$ cat config.mk
export PLATFORM = ihp-sg13g2
export DESIGN_NAME = ram_sp_fifo_ctrl
export DESIGN_NICKNAME = d
export VERILOG_FILES = /design/src/rtl/ram_sp_fifo_pkg.sv /design/src/rtl/ram_sp_fifo_ptr.sv /design/src/rtl/ram_sp_fifo_ctrl.sv
export SDC_FILE = /design/constraint.sdc
export NUM_CORES = 1
export LEC_CHECK = 0
export ABC_CLOCK_PERIOD_IN_PS = 1400
export BUFFER_PORTS_ARGS = -buffer_cell sg13g2_buf_4
export CAP_MARGIN = 20
export CORE_UTILIZATION = 45
export CTS_CLUSTER_DIAMETER = 150
export CTS_CLUSTER_SIZE = 4
export DETAILED_ROUTE_END_ITERATION = 12
export PLACE_DENSITY = 0.74
export SYNTH_ARGS = -nofsm -noshare
export SYNTH_HDL_FRONTEND = slang
export SYNTH_HIERARCHICAL = 1
export SYNTH_SLANG_ARGS = --single-unit
export TNS_END_PERCENT = 30
$ cat constraint.sdc
create_clock -name clk -period 1.4 [get_ports clk]
set_input_delay 0.14 -clock clk [delete_from_list [all_inputs] [get_ports clk]]
set_output_delay 0.14 -clock clk [all_outputs]
set_load 0.005 [all_outputs]
$ cat src/rtl/ram_sp_fifo_pkg.sv
// Shared defaults for the single-port-RAM FIFO controller.
// Optional level flags are enabled with the RAM_SP_FIFO_LEVEL_FLAGS_EN macro (see top).
package ram_sp_fifo_pkg;

  localparam int FIFO_DATA_W = 8;
  localparam int FIFO_ADDR_W = 4;
  localparam int FIFO_DEPTH  = 2 ** FIFO_ADDR_W;
  // count spans 0..DEPTH+1 (RAM + in-flight read + output register)
  localparam int FIFO_CNT_W  = FIFO_ADDR_W + 1;

endpackage

$ cat src/rtl/ram_sp_fifo_ptr.sv
// Wrapping write/read pointer pair and RAM occupancy counter.
// inc_wr and inc_rd are never asserted together by the controller, but the
// counter holds its value if they ever are.
module ram_sp_fifo_ptr
  import ram_sp_fifo_pkg::*;
#(
  parameter int ADDR_W = FIFO_ADDR_W,
  parameter int DEPTH  = FIFO_DEPTH
) (
  input  logic              clk,
  input  logic              rst_n,
  input  logic              inc_wr,
  input  logic              inc_rd,
  output logic [ADDR_W-1:0] wr_ptr,
  output logic [ADDR_W-1:0] rd_ptr,
  output logic [ADDR_W:0]   ram_cnt,
  output logic              full
);

  localparam logic [ADDR_W:0] FULL_CNT = (ADDR_W + 1)'(DEPTH);

  // Pointers wrap naturally because DEPTH == 2**ADDR_W.
  always_ff @(posedge clk or negedge rst_n) begin
    if (!rst_n) begin
      wr_ptr <= '0;
      rd_ptr <= '0;
    end else begin
      if (inc_wr) wr_ptr <= wr_ptr + 1'b1;
      if (inc_rd) rd_ptr <= rd_ptr + 1'b1;
    end
  end

  // RAM occupancy: +1 per write, -1 per read issue.
  always_ff @(posedge clk or negedge rst_n) begin
    if (!rst_n) begin
      ram_cnt <= '0;
    end else begin
      case ({inc_wr, inc_rd})
        2'b10:   ram_cnt <= ram_cnt + 1'b1;
        2'b01:   ram_cnt <= ram_cnt - 1'b1;
        default: ram_cnt <= ram_cnt;
      endcase
    end
  end

  assign full = (ram_cnt == FULL_CNT);

endmodule

$ cat src/rtl/ram_sp_fifo_ctrl.sv
// FIFO controller driving one single-port, synchronous-read RAM.
// Pushes and pops share the RAM port; a read request always wins the port.
// A one-entry output register hides the RAM read latency (DEPTH+1 words total).
// Define RAM_SP_FIFO_LEVEL_FLAGS_EN to add AF_LEVEL/AE_LEVEL and the
// almost_full/almost_empty outputs.
//
// Handshakes: a word moves on a rising edge where valid && ready are both high.
// Producers must hold data stable while valid && !ready; in_ready may depend
// combinationally on out_ready, out_valid/out_data never depend on inputs.
module ram_sp_fifo_ctrl
  import ram_sp_fifo_pkg::*;
#(
  parameter int DATA_W = FIFO_DATA_W,
  parameter int ADDR_W = FIFO_ADDR_W,
  parameter int DEPTH  = FIFO_DEPTH
`ifdef RAM_SP_FIFO_LEVEL_FLAGS_EN
  ,
  parameter int AF_LEVEL = 14,
  parameter int AE_LEVEL = 2
`endif
) (
  input  logic              clk,
  input  logic              rst_n,
  input  logic              in_valid,
  output logic              in_ready,
  input  logic [DATA_W-1:0] in_data,
  output logic              out_valid,
  input  logic              out_ready,
  output logic [DATA_W-1:0] out_data,
  output logic [ADDR_W-1:0] ram_address,
  output logic [DATA_W-1:0] ram_data_in,
  output logic              ram_write_en,
  input  logic [DATA_W-1:0] ram_data_out,
  output logic [ADDR_W:0]   count,
  output logic              empty,
  output logic              full
`ifdef RAM_SP_FIFO_LEVEL_FLAGS_EN
  ,
  output logic              almost_full,
  output logic              almost_empty
`endif
);

  logic [ADDR_W-1:0] wr_ptr;
  logic [ADDR_W-1:0] rd_ptr;
  logic [ADDR_W:0]   ram_cnt;
  logic              rd_req;
  logic              rd_pend;
  logic              push;

  // Issue a read when the RAM holds data, nothing is in flight, and the
  // output register will be free at the edge the data lands.
  assign rd_req   = (ram_cnt != '0) && !rd_pend && (!out_valid || out_ready);
  assign in_ready = !full && !rd_req;
  assign push     = in_valid && in_ready;

  // RAM port: read address takes priority; writes are blocked during reset.
  assign ram_address  = rd_req ? rd_ptr : wr_ptr;
  assign ram_write_en = push && rst_n;
  assign ram_data_in  = in_data;

  ram_sp_fifo_ptr #(
    .ADDR_W (ADDR_W),
    .DEPTH  (DEPTH)
  ) u_ptr (
    .clk     (clk),
    .rst_n   (rst_n),
    .inc_wr  (push),
    .inc_rd  (rd_req),
    .wr_ptr  (wr_ptr),
    .rd_ptr  (rd_ptr),
    .ram_cnt (ram_cnt),
    .full    (full)
  );

  // Read-in-flight flag: set the edge a read issues, cleared at capture.
  always_ff @(posedge clk or negedge rst_n) begin
    if (!rst_n) rd_pend <= 1'b0;
    else        rd_pend <= rd_req;
  end

  // Output register: capture RAM data one edge after issue, else drop on pop.
  always_ff @(posedge clk or negedge rst_n) begin
    if (!rst_n) begin
      out_valid <= 1'b0;
      out_data  <= '0;
    end else if (rd_pend) begin
      out_valid <= 1'b1;
      out_data  <= ram_data_out;
    end else if (out_valid && out_ready) begin
      out_valid <= 1'b0;
    end
  end

  assign count = ram_cnt + {{ADDR_W{1'b0}}, rd_pend} + {{ADDR_W{1'b0}}, out_valid};
  assign empty = (count == '0);

`ifdef RAM_SP_FIFO_LEVEL_FLAGS_EN
  assign almost_full  = (count >= (ADDR_W + 1)'(AF_LEVEL));
  assign almost_empty = (count <= (ADDR_W + 1)'(AE_LEVEL));
`endif

endmodule

==> flow_summary.yaml, run 1 <==
placed_design:
  dp_cells: 144
  io_buffers: 33
  place_congestion: 0.496
  place_area_sq_um: 2620
  dp_slack_ns: 0.00356
  dp_hpwl_mm: 2.87
setup_path:
  cp_slowest_stage_delay_ns: 0.20
  worstSetupPathType: "register to output port"
  critPathTopFamily: "buffers and inverters"
  worst_setup_path_start_kind: "register"
  path_buf_inv: 4
  worstSetupEndpointType: "output port"
  path_cells: "nor4_2 > a221oi_1 > buf_2 > buf_1 > buf_2 > nor2_1 > buf_4"
  crit_path_frequent_cell: "sg13g2_buf_2"
  data_required_time_at_the_worst_endpoint_ns: 1.26
  timing.critical_path.fanout_max: 3
  critPathSlowestCell: "sg13g2_dfrbpq_1"
  crit_arrival_ns: 1.14
layout:
  final_net_count: 174
  fin_util_pct: 62.2
  area_of_combinational_cells_with_multiple_inputs_sq_um: 907
  area.sequential_sq_um: 1130
  layout-area-overhead-vs-synth_pct: 27.9
  n_fill_cell: 217
  insertedDiodeCount: 0
  postLayoutCellArea_sq_um: 2720
  final_instance_count_excl_fillers: 153
  fraction_of_final_layout_cells_sized_beyond_drive_strength_1_pct: 34.0
yosys:
  synth_comb_area_leader: "simple AND/OR/NAND/NOR gates"
  synth_cell_types: 26
  yosys.area_share.simple_pct: 13.1
  synth_area_per_cell_sq_um: 19.5
  synth_largest_type_area_fraction_pct: 52.9
  yosysSeqAreaShare_pct: 52.9
  muxShareOfSynthArea_pct: 10.2
  synth_fp_nets: 129
  synth_compound_gate_area_share_pct: 5.45
  netlist_top_cells_area: "sg13g2_dfrbpq_1 53%, sg13g2_mux2_1 10%, sg13g2_xnor2_1 9.5%"
  yosysWarnings: 4
  synth_xor_area_share_pct: 12.9
  number_of_storage_elements_in_the_synthesis_netlist: 23
  yosysTopAreaCell: "sg13g2_dfrbpq_1"
  netlist_instances: 109
  synth.cell_area_sq_um: 2130
pwr:
  irDropWorstVdd_uv: 23800
  power_switching_share_pct: 27.0
  power.leakage_nw: 123
  internal_power_mw: 2.31
  comb_power_share_pct: 44.6
  power.density_cell_area_nw_per_um2: 1160
  pwr-share-clk_pct: 6.3
  p_seq_share_pct: 49.1
  switchingPower_uw: 854
die:
  floorplan.io_pins: 50
  effective_utilization_at_floorplan_pct: 48.6
  die-area_sq_um: 10800
  fp.dieW_um: 104
  core_sq_um: 4380
  die-height_um: 104
  placementRows: 17
  tap-cell-count: 0
route:
  drt-vias-per-instance: 5.70
  initialDrtViolationCount: 32
  drt_drc_violations_left: 0
  drt-pass1-iter-count: 4
  ant_nets: 0
  routed_wire_length_per_instance_um: 23.2
  postRouteWirelength_mm: 3.56
  num_vias: 872
global_routing:
  via_count_of_the_first_global_routing_pass: 973
  overflow: 0
  grt_usage_pct: 4.83
  grt_start_max_net_pins: 9
  global_route_wire_length_before_repair_mm: 5.69
  number_of_antenna_violations_at_the_first_check_in_global_routing: 0
clocking:
  cts_max_path_buffers: 2
  cts_made_buffers: 5
  clk_pin_slew_ns: 0.07
  clockRootBuffer: "sg13g2_buf_2"
  clock_latency_ns: 0.19
  tritoncts_clock_tree: "built"
  ctsHtreeMaxLevel: 2
  clock-sinks: 23
sta:
  fin_skew_ns: 0.0104
  final-hold-violation-count: 0
  timing.slew.headroom_pct: 89.6
  max_clock_freq_mhz: 784
  min_period_over_period_pct: 91.1
  drv_fanout: 0
  slew_of_the_pin_with_the_lowest_slew_margin_ns: 0.261
  slew_viol_final: 0
  layout_setup_ws_ns: 0.124
  fin_crit_ns: 1.28
  report.final.setup_viol: 0
outcome:
  result_of_the_run: "completed"
min_path:
  hold_path.class: "primary input to register"
job:
  drv.max_cap_violation_count: 0
[sequential cells by signal, indices dropped and copies added, names as in the netlist]
| name | count |
|---|---|
| out_data | 8 |
| u_ptr/ram_cnt | 5 |
| u_ptr/rd_ptr | 4 |
| u_ptr/wr_ptr | 4 |
| out_valid | 1 |
| rd_pend | 1 |
[metal layers]
layer / vias to the layer above / wire (um) / GRT usage (%)
Metal5: - / 0 / 0
Metal4: 0 / 60 / 0
Metal3: 15 / 1610 / 7.84
Metal2: 385 / 1890 / 12.0
Metal1: 472 / - / -
[metrics by stage]
stage / hold WS, ns / total power [mW] / TNS [ns]
floorplan: 0.237 / 2.24 / 0
global placement: 0.270 / 2.90 / 0
detailed placement: 0.280 / 2.95 / 0
CTS: 0.130 / 3.16 / 0
global route: 0.104 / 3.36 / -0.00512
finish: 0.134 / 3.16 / 0
[power by group through the flow]
| stage | Clock [mW] | Sequential (mW) | Combinational [mW] |
|---|---|---|---|
| final | 0.199 | 1.55 | 1.41 |
| after global routing | 0.233 | 1.59 | 1.54 |
| after CTS | 0.207 | 1.55 | 1.41 |
| after detailed placement | 0 | 1.56 | 1.39 |
| after global placement | 0 | 1.55 | 1.35 |
| after floorplan | 0 | 1.56 | 0.680 |
[Yosys cell counts]
cell and n:
sg13g2_nor2_1 3, sg13g2_dfrbpq_1 23, sg13g2_a221oi_1 1, sg13g2_mux2_1 12, sg13g2_nand2b_2 1, sg13g2_and2_2 1, sg13g2_nand4_1 3, sg13g2_a21o_1 2
sg13g2_nor3_1 2, sg13g2_nor3_2 1, sg13g2_a21oi_1 5, sg13g2_nor4_2 1, sg13g2_a22oi_1 2, sg13g2_o21ai_1 1, sg13g2_buf_1 8, sg13g2_and2_1 3
sg13g2_nand3_1 4, sg13g2_nor2b_1 1, sg13g2_nor2b_2 1, sg13g2_xor2_1 5, sg13g2_xnor2_1 14, sg13g2_buf_2 1, sg13g2_nand2_1 5, sg13g2_inv_1 6
sg13g2_nor4_1 2, sg13g2_buf_4 1
[logic make-up after synthesis]
family / count (synthesis)
XOR/XNOR: 19
multiplexers: 12
buffers and inverters: 16
AND/OR/NAND/NOR: 28
AO/OA/AOI/OAI: 11
flip-flops: 23
[cell type report]
cell class	instances	area share, %
clock inverter	1	0.200
timing repair buffer	48	22.0
clock buffer	5	1.67
inverter	6	1.20
multi-input combinational	70	33.3
sequential	23	41.6
[worst register-to-register path: stages (launching register included)]
cell and delay (ns):
sg13g2_dfrbpq_1 0.20, sg13g2_nor4_2 0.17, sg13g2_a221oi_1 0.12, sg13g2_buf_1 0.11, sg13g2_nor3_2 0.10, sg13g2_nor2b_2 0.14, sg13g2_and2_2 0.13, sg13g2_a21oi_1 0.08
sg13g2_xnor2_1 0.10
[final timing paths]
kind	start	to	slack (ns)	depth (start not counted)
max in group asynchronous	rst_n	out_data[4]	0.74	3
min in group asynchronous	rst_n	u_ptr/ram_cnt[3]	0.14	1
setup reg to reg	u_ptr/ram_cnt[4]	u_ptr/ram_cnt[2]	0.14	8
hold reg to reg	u_ptr/wr_ptr[3]	u_ptr/wr_ptr[3]	0.29	1
hold / removal	ram_data_out[2]	out_data[2]	0.13	2
setup / recovery	u_ptr/ram_cnt[4]	in_ready	0.12	7
[layout by cell type, fill, tap and decap left out, drive strengths merged, types with 4 or more instances in the layout]
cell type / instances
and2: 4
nand2: 5
mux2: 12
xor2: 5
inv: 7
nand3: 4
buf: 53
dfrbpq: 23
xnor2: 14
a21oi: 5
[timing repair]
item | CTS | global route
hold buffers | 0 | 0
setup endpoints to repair | 4 | 8
setup buffers | 1 | 2
pin swaps | 1 | 2
gates resized for setup | 3 | 6
(Power assumes the default switching activity.)
==> inputs of run 2 (changes only) <==
--- a/config.mk
+++ b/config.mk
@@ -5,14 +5,15 @@
 export SDC_FILE = /design/constraint.sdc
 export NUM_CORES = 1
 export LEC_CHECK = 0
-export ABC_CLOCK_PERIOD_IN_PS = 1400
+export ABC_CLOCK_PERIOD_IN_PS = 1620
 export BUFFER_PORTS_ARGS = -buffer_cell sg13g2_buf_4
 export CAP_MARGIN = 20
-export CORE_UTILIZATION = 45
+export CORE_UTILIZATION = 53
 export CTS_CLUSTER_DIAMETER = 150
 export CTS_CLUSTER_SIZE = 4
 export DETAILED_ROUTE_END_ITERATION = 12
-export PLACE_DENSITY = 0.74
+export HOLD_SLACK_MARGIN = 0.15
+export PLACE_DENSITY = 0.83
 export SYNTH_ARGS = -nofsm -noshare
 export SYNTH_HDL_FRONTEND = slang
 export SYNTH_HIERARCHICAL = 1
==> constraint.sdc (replaced) <==
create_clock -name clk -period 1.62 [get_ports clk]
set_input_delay 0.162 -clock clk [delete_from_list [all_inputs] [get_ports clk]]
set_output_delay 0.162 -clock clk [all_outputs]
set_load 0.005 [all_outputs]
==> flow_summary.yaml, run 2 (synthesized netlist as in run 1, its figures left out) <==
sta:
  max_clock_freq_mhz: 675
  drv_fanout: 0
  tns_ns: 0
  min_period_over_period_pct: 91.4
  fin_skew_ns: 0.00751
  grt_setup_unrepaired: "no"
  report.final.setup_viol: 0
  fin_crit_ns: 1.48
  final-hold-violation-count: 0
  timing.slew.headroom_pct: 88.6
  slew_of_the_pin_with_the_lowest_slew_margin_ns: 0.286
  slew_viol_final: 0
layout:
  layout.cells.most_common_list: "33 x sg13g2_buf_4, 21 x sg13g2_dfrbpq_1, 14 x sg13g2_xnor2_1, 12 x sg13g2_mux2_1, 9 x sg13g2_dlygate4sd3_1"
  mostFrequentLayoutCell: "sg13g2_buf_4"
  fraction_of_final_layout_cells_sized_beyond_drive_strength_1_pct: 29.5
  final_net_count: 177
  final_instance_count_excl_fillers: 156
  insertedDiodeCount: 0
  biggestRegsByFlops: "out_data: 8 flops, u_ptr/ram_cnt: 5 flops"
  largest_register: "out_data"
  number_of_flip_flops_under_the_largest_register_name: 8
  layout-area-overhead-vs-synth_pct: 31.3
pwr:
  power.density_cell_area_nw_per_um2: 967
  power.leakage_nw: 92.9
  total_power_mw: 2.70
  irDropWorstVdd_uv: 7200
clocking:
  cts_made_buffers: 5
  cts_max_path_buffers: 2
  clockRootBuffer: "sg13g2_buf_2"
  clk_pin_slew_ns: 0.07
  clock-sinks: 23
  tritoncts_clock_tree: "built"
  clock_latency_ns: 0.19
  ctsHtreeMaxLevel: 2
  post_cts.repair.setup_buffers: 0
setup_path:
  path_cells: "nor4_2 > a221oi_1 > buf_1 > buf_2 > mux2_1 > buf_4"
  critPathSlowestCell: "sg13g2_dfrbpq_1"
  setup.worst_path.end: "ram_address[3]"
  data_required_time_at_the_worst_endpoint_ns: 1.46
  r2r_setup_slack_ns: 0.28
  crit_arrival_ns: 1.32
  critical_path.reg2reg.endpoint: "u_ptr/ram_cnt[3]"
  worstRegToRegCells: 8
  worstReg2RegStart: "u_ptr/ram_cnt[1]"
  worstSetupPathType: "register to output port"
  cp_slowest_stage_delay_ns: 0.26
  worst_setup_path_start_kind: "register"
  worstSetupStartpoint: "u_ptr/ram_cnt[4]"
  worstSetupEndpointType: "output port"
  timing.critical_path.fanout_max: 8
die:
  die-area_sq_um: 9680
  die-height_um: 98.4
  floorplan.io_pins: 50
  placementRows: 16
  fp.dieW_um: 98.4
  core_sq_um: 3800
  effective_utilization_at_floorplan_pct: 56.0
  tap-cell-count: 0
route:
  ant_nets: 0
  drt-pass1-iter-count: 4
  routed_wire_length_per_instance_um: 26.2
  initialDrtViolationCount: 43
  postRouteWirelength_mm: 4.08
  num_vias: 934
  drt-vias-per-instance: 5.99
  drt_drc_violations_left: 0
global_routing:
  number_of_antenna_violations_at_the_first_check_in_global_routing: 0
  grt_start_max_net_pins: 9
  grt_usage_pct: 6.14
  global_route_wire_length_before_repair_mm: 6.35
  overflow: 0
  via_count_of_the_first_global_routing_pass: 933
placed_design:
  dp_cells: 141
  dp_hpwl_mm: 3.13
  io_buffers: 33
  place_congestion: 0.512
min_path:
  hold_path.class: "primary input to register"
outcome:
  result_of_the_run: "completed"
job:
  drv.max_cap_violation_count: 0
-- run 2: changes by cell type in the layout (fill, tap and decap cells not counted), moves of 2 or more --
cell | before | now
sg13g2_dlygate4sd3_1 | 0 | 9
sg13g2_buf_1 | 12 | 8
sg13g2_dfrbpq_1 | 19 | 21
sg13g2_dfrbpq_2 | 4 | 2
-- run 2: power breakdown --
| part | total (mW) | switching [mW] | internal, mW |
|---|---|---|---|
| registers | 1.38 | 0.201 | 1.18 |
| logic | 1.15 | 0.430 | 0.720 |
| clock network | 0.172 | 0.108 | 0.0635 |
| total | 2.70 | 0.739 | 1.96 |
-- run 2: routing by layer --
metal	GRT usage (%)	routed length (um)	vias up
Metal1	-	-	479
Metal2	16.0	2240	438
Metal3	9.40	1780	17
Metal4	0.0519	66	0
Metal5	0	0	-
-- run 2: what timing repair did --
item | in CTS | in global routing
setup endpoints to repair | 1 | 4
hold buffers | 1 | 8
gates resized for setup | 1 | 2
hold endpoints to repair | 3 | 8
-- run 2: how the worst min path moves through the flow --
stage               depth (start not counted)             from  slack, ns               to
global route                                3        out_ready       0.19        out_valid
detailed placement                          1  u_ptr/rd_ptr[3]       0.28  u_ptr/rd_ptr[3]
CTS                                         2  ram_data_out[5]       0.15      out_data[5]
global placement                            1  u_ptr/rd_ptr[3]       0.27  u_ptr/rd_ptr[3]
floorplan                                   0            rst_n       0.26      out_data[0]
finish                                      3        out_ready       0.21        out_valid
-- run 2: worst max-delay path, delay by kind of cell, from the launching register on --
family | cells | cell delay, ns
flip-flops | 1 | 0.26
multiplexers | 1 | 0.19
AO/OA/AOI/OAI | 1 | 0.18
buffers and inverters | 3 | 0.43
AND/OR/NAND/NOR | 1 | 0.07
-- run 2: stage by stage --
| step | setup slack (ns) | util [%] | hold WS [ns] | cell area (sq um) |
|---|---|---|---|---|
| 6_report | 0.139 | 73.5 | 0.209 | 2800 |
| 5_1_grt | 0.00671 | 73.5 | 0.192 | 2800 |
| 4_1_cts | 0.0657 | 70.0 | 0.154 | 2660 |
| 3_5_place_dp | 0.235 | 68.2 | 0.283 | 2590 |
| 3_3_place_gp | 0.246 | 68.2 | 0.271 | 2590 |
| 2_1_floorplan | 0.154 | - | 0.259 | 2130 |
-- run 2: final cells by class --
type	count	area, sq um
fillers	133	1010
clock inverters	1	5.44
clock buffers	5	45.4
inverters	6	32.7
multi-input cells	70	889
flip-flops and latches	23	1130
repair buffers	51	693
==> inputs of run 3 (changes only) <==
--- a/config.mk
+++ b/config.mk
@@ -8,12 +8,11 @@
 export ABC_CLOCK_PERIOD_IN_PS = 1620
 export BUFFER_PORTS_ARGS = -buffer_cell sg13g2_buf_4
 export CAP_MARGIN = 20
-export CORE_UTILIZATION = 53
-export CTS_CLUSTER_DIAMETER = 150
+export CORE_UTILIZATION = 43
 export CTS_CLUSTER_SIZE = 4
 export DETAILED_ROUTE_END_ITERATION = 12
 export HOLD_SLACK_MARGIN = 0.15
-export PLACE_DENSITY = 0.83
+export PLACE_DENSITY = 0.72
 export SYNTH_ARGS = -nofsm -noshare
 export SYNTH_HDL_FRONTEND = slang
 export SYNTH_HIERARCHICAL = 1
==> flow_summary.yaml, run 3 (synthesized netlist as in run 1, its figures left out) <==
sta:
  fin_skew_ns: 0.00287
  whs_ns: 0.165
  grt_setup_unrepaired: "no"
  max_clock_freq_mhz: 674
  report.final.setup_viol: 0
  timing.slew.headroom_pct: 89.3
  drv_fanout: 0
  slew_of_the_pin_with_the_lowest_slew_margin_ns: 0.269
  fin_crit_ns: 1.48
  tns_ns: 0
  final-hold-violation-count: 0
  slew_viol_final: 0
  min_period_over_period_pct: 91.5
layout:
  area_of_combinational_cells_with_multiple_inputs_sq_um: 889
  mostFrequentLayoutCell: "sg13g2_buf_4"
  area.sequential_sq_um: 1130
  biggestRegsByFlops: "out_data: 8 flops, u_ptr/ram_cnt: 5 flops"
  layout.cells.most_common_list: "38 x sg13g2_buf_4, 23 x sg13g2_dfrbpq_1, 14 x sg13g2_xnor2_1, 12 x sg13g2_mux2_1, 8 x sg13g2_buf_1"
  n_fill_cell: 255
  final_net_count: 169
  final_instance_count_excl_fillers: 148
  largest_register: "out_data"
  layout-area-overhead-vs-synth_pct: 26.2
  insertedDiodeCount: 0
  number_of_flip_flops_under_the_largest_register_name: 8
  fraction_of_final_layout_cells_sized_beyond_drive_strength_1_pct: 29.7
setup_path:
  cp_slowest_stage_delay_ns: 0.28
  timing.critical_path.fanout_max: 8
  critPathSlowestCell: "sg13g2_dfrbpq_1"
  data_required_time_at_the_worst_endpoint_ns: 1.46
  crit_arrival_ns: 1.32
  worstSetupPathType: "register to output port"
  worst_setup_path_start_kind: "register"
  path_buf_inv: 3
  path_cells: "nor4_2 > a221oi_1 > buf_1 > buf_2 > mux2_1 > buf_4"
  critPathTopFamily: "buffers and inverters"
  worstSetupEndpointType: "output port"
placed_design:
  place_congestion: 0.472
  io_buffers: 33
  dp_hpwl_mm: 3.22
  dp_cells: 141
die:
  die-height_um: 105
  tap-cell-count: 0
  effective_utilization_at_floorplan_pct: 44.7
  fp.dieW_um: 105
  placementRows: 18
  die-area_sq_um: 11100
  floorplan.io_pins: 50
  core_sq_um: 4770
clocking:
  post_cts.repair.setup_buffers: 0
  cts_made_buffers: 5
  cts_max_path_buffers: 2
  tritoncts_clock_tree: "built"
  clk_pin_slew_ns: 0.04
  ctsHtreeMaxLevel: 2
  clockRootBuffer: "sg13g2_buf_4"
  clock-sinks: 23
  clock_latency_ns: 0.19
route:
  initialDrtViolationCount: 22
  routedLengthmetal2_mm: 2.20
  num_vias: 847
  drt-vias-per-instance: 5.72
  dr_wl_metal3_mm: 1.64
  postRouteWirelength_mm: 3.87
  routed_wire_length_per_instance_um: 26.1
  drt_drc_violations_left: 0
  route.metal4.wl_um: 28
  ant_nets: 0
  drt-pass1-iter-count: 4
job:
  drv.max_cap_violation_count: 0
pwr:
  irDropWorstVdd_uv: 5560
  power.leakage_nw: 151
  total_power_mw: 2.74
  power.density_cell_area_nw_per_um2: 1020
global_routing:
  grt_usage_pct: 5.12
  grt_start_max_net_pins: 9
  via_count_of_the_first_global_routing_pass: 917
  number_of_antenna_violations_at_the_first_check_in_global_routing: 0
  global_route_wire_length_before_repair_mm: 6.02
  overflow: 0
min_path:
  hold_path.class: "primary input to register"
outcome:
  result_of_the_run: "completed"
[run 3: changes by cell type in the layout (fill, tap and decap cells not counted)]
cell / previous run / this run
sg13g2_dfrbpq_1: 21 / 23
sg13g2_dfrbpq_2: 2 / 0
sg13g2_buf_2: 6 / 1
sg13g2_buf_4: 33 / 38
sg13g2_dlygate4sd3_1: 9 / 1
[run 3: what timing repair did]
item	CTS	global route
gates resized for setup	0	1
endpoints found under the hold margin	1	0
hold buffers	1	0
setup endpoints to repair	0	4
[run 3: layout make-up]
| type | count | area share [%] |
|---|---|---|
| flip-flops and latches | 23 | 41.9 |
| inverters | 6 | 1.21 |
| repair buffers | 43 | 20.9 |
| clock buffers | 5 | 2.70 |
| multi-input cells | 70 | 33.1 |
| clock inverters | 1 | 0.202 |
[run 3: layer usage]
| layer | track usage [%] | vias to the layer above | part of all wire (%) |
|---|---|---|---|
| Metal1 | - | 459 | - |
| Metal2 | 13.3 | 384 | 57 |
| Metal3 | 7.85 | 4 | 42 |
| Metal4 | 0 | 0 | 0.72 |
| Metal5 | 0 | - | 0 |
[run 3: worst paths after layout]
| kind | depth (start not counted) | from | slack (ns) | endpoint |
|---|---|---|---|---|
| setup / recovery | 6 | u_ptr/ram_cnt[3] | 0.14 | ram_address[0] |
| hold / removal | 2 | ram_data_out[7] | 0.17 | out_data[7] |
| setup reg to reg | 7 | u_ptr/ram_cnt[1] | 0.30 | u_ptr/ram_cnt[4] |
| hold reg to reg | 1 | u_ptr/rd_ptr[3] | 0.28 | u_ptr/rd_ptr[3] |
| max in group asynchronous | 4 | rst_n | 0.59 | u_ptr/ram_cnt[3] |
| min in group asynchronous | 2 | rst_n | 0.52 | out_data[1] |
[run 3: power breakdown]
group | switching, mW | internal, mW
sequential | 0.189 | 1.18
combinational | 0.433 | 0.709
clock | 0.115 | 0.115
total | 0.737 | 2.00
[run 3: metrics by stage]
step	cell area, sq um	worst slack, ns	utilization (%)
floorplan	2130	0.154	-
global placement	2590	0.318	54.4
detailed placement	2590	0.274	54.4
CTS	2690	0.0500	56.4
global route	2690	0.0206	56.4
finish	2690	0.137	56.4
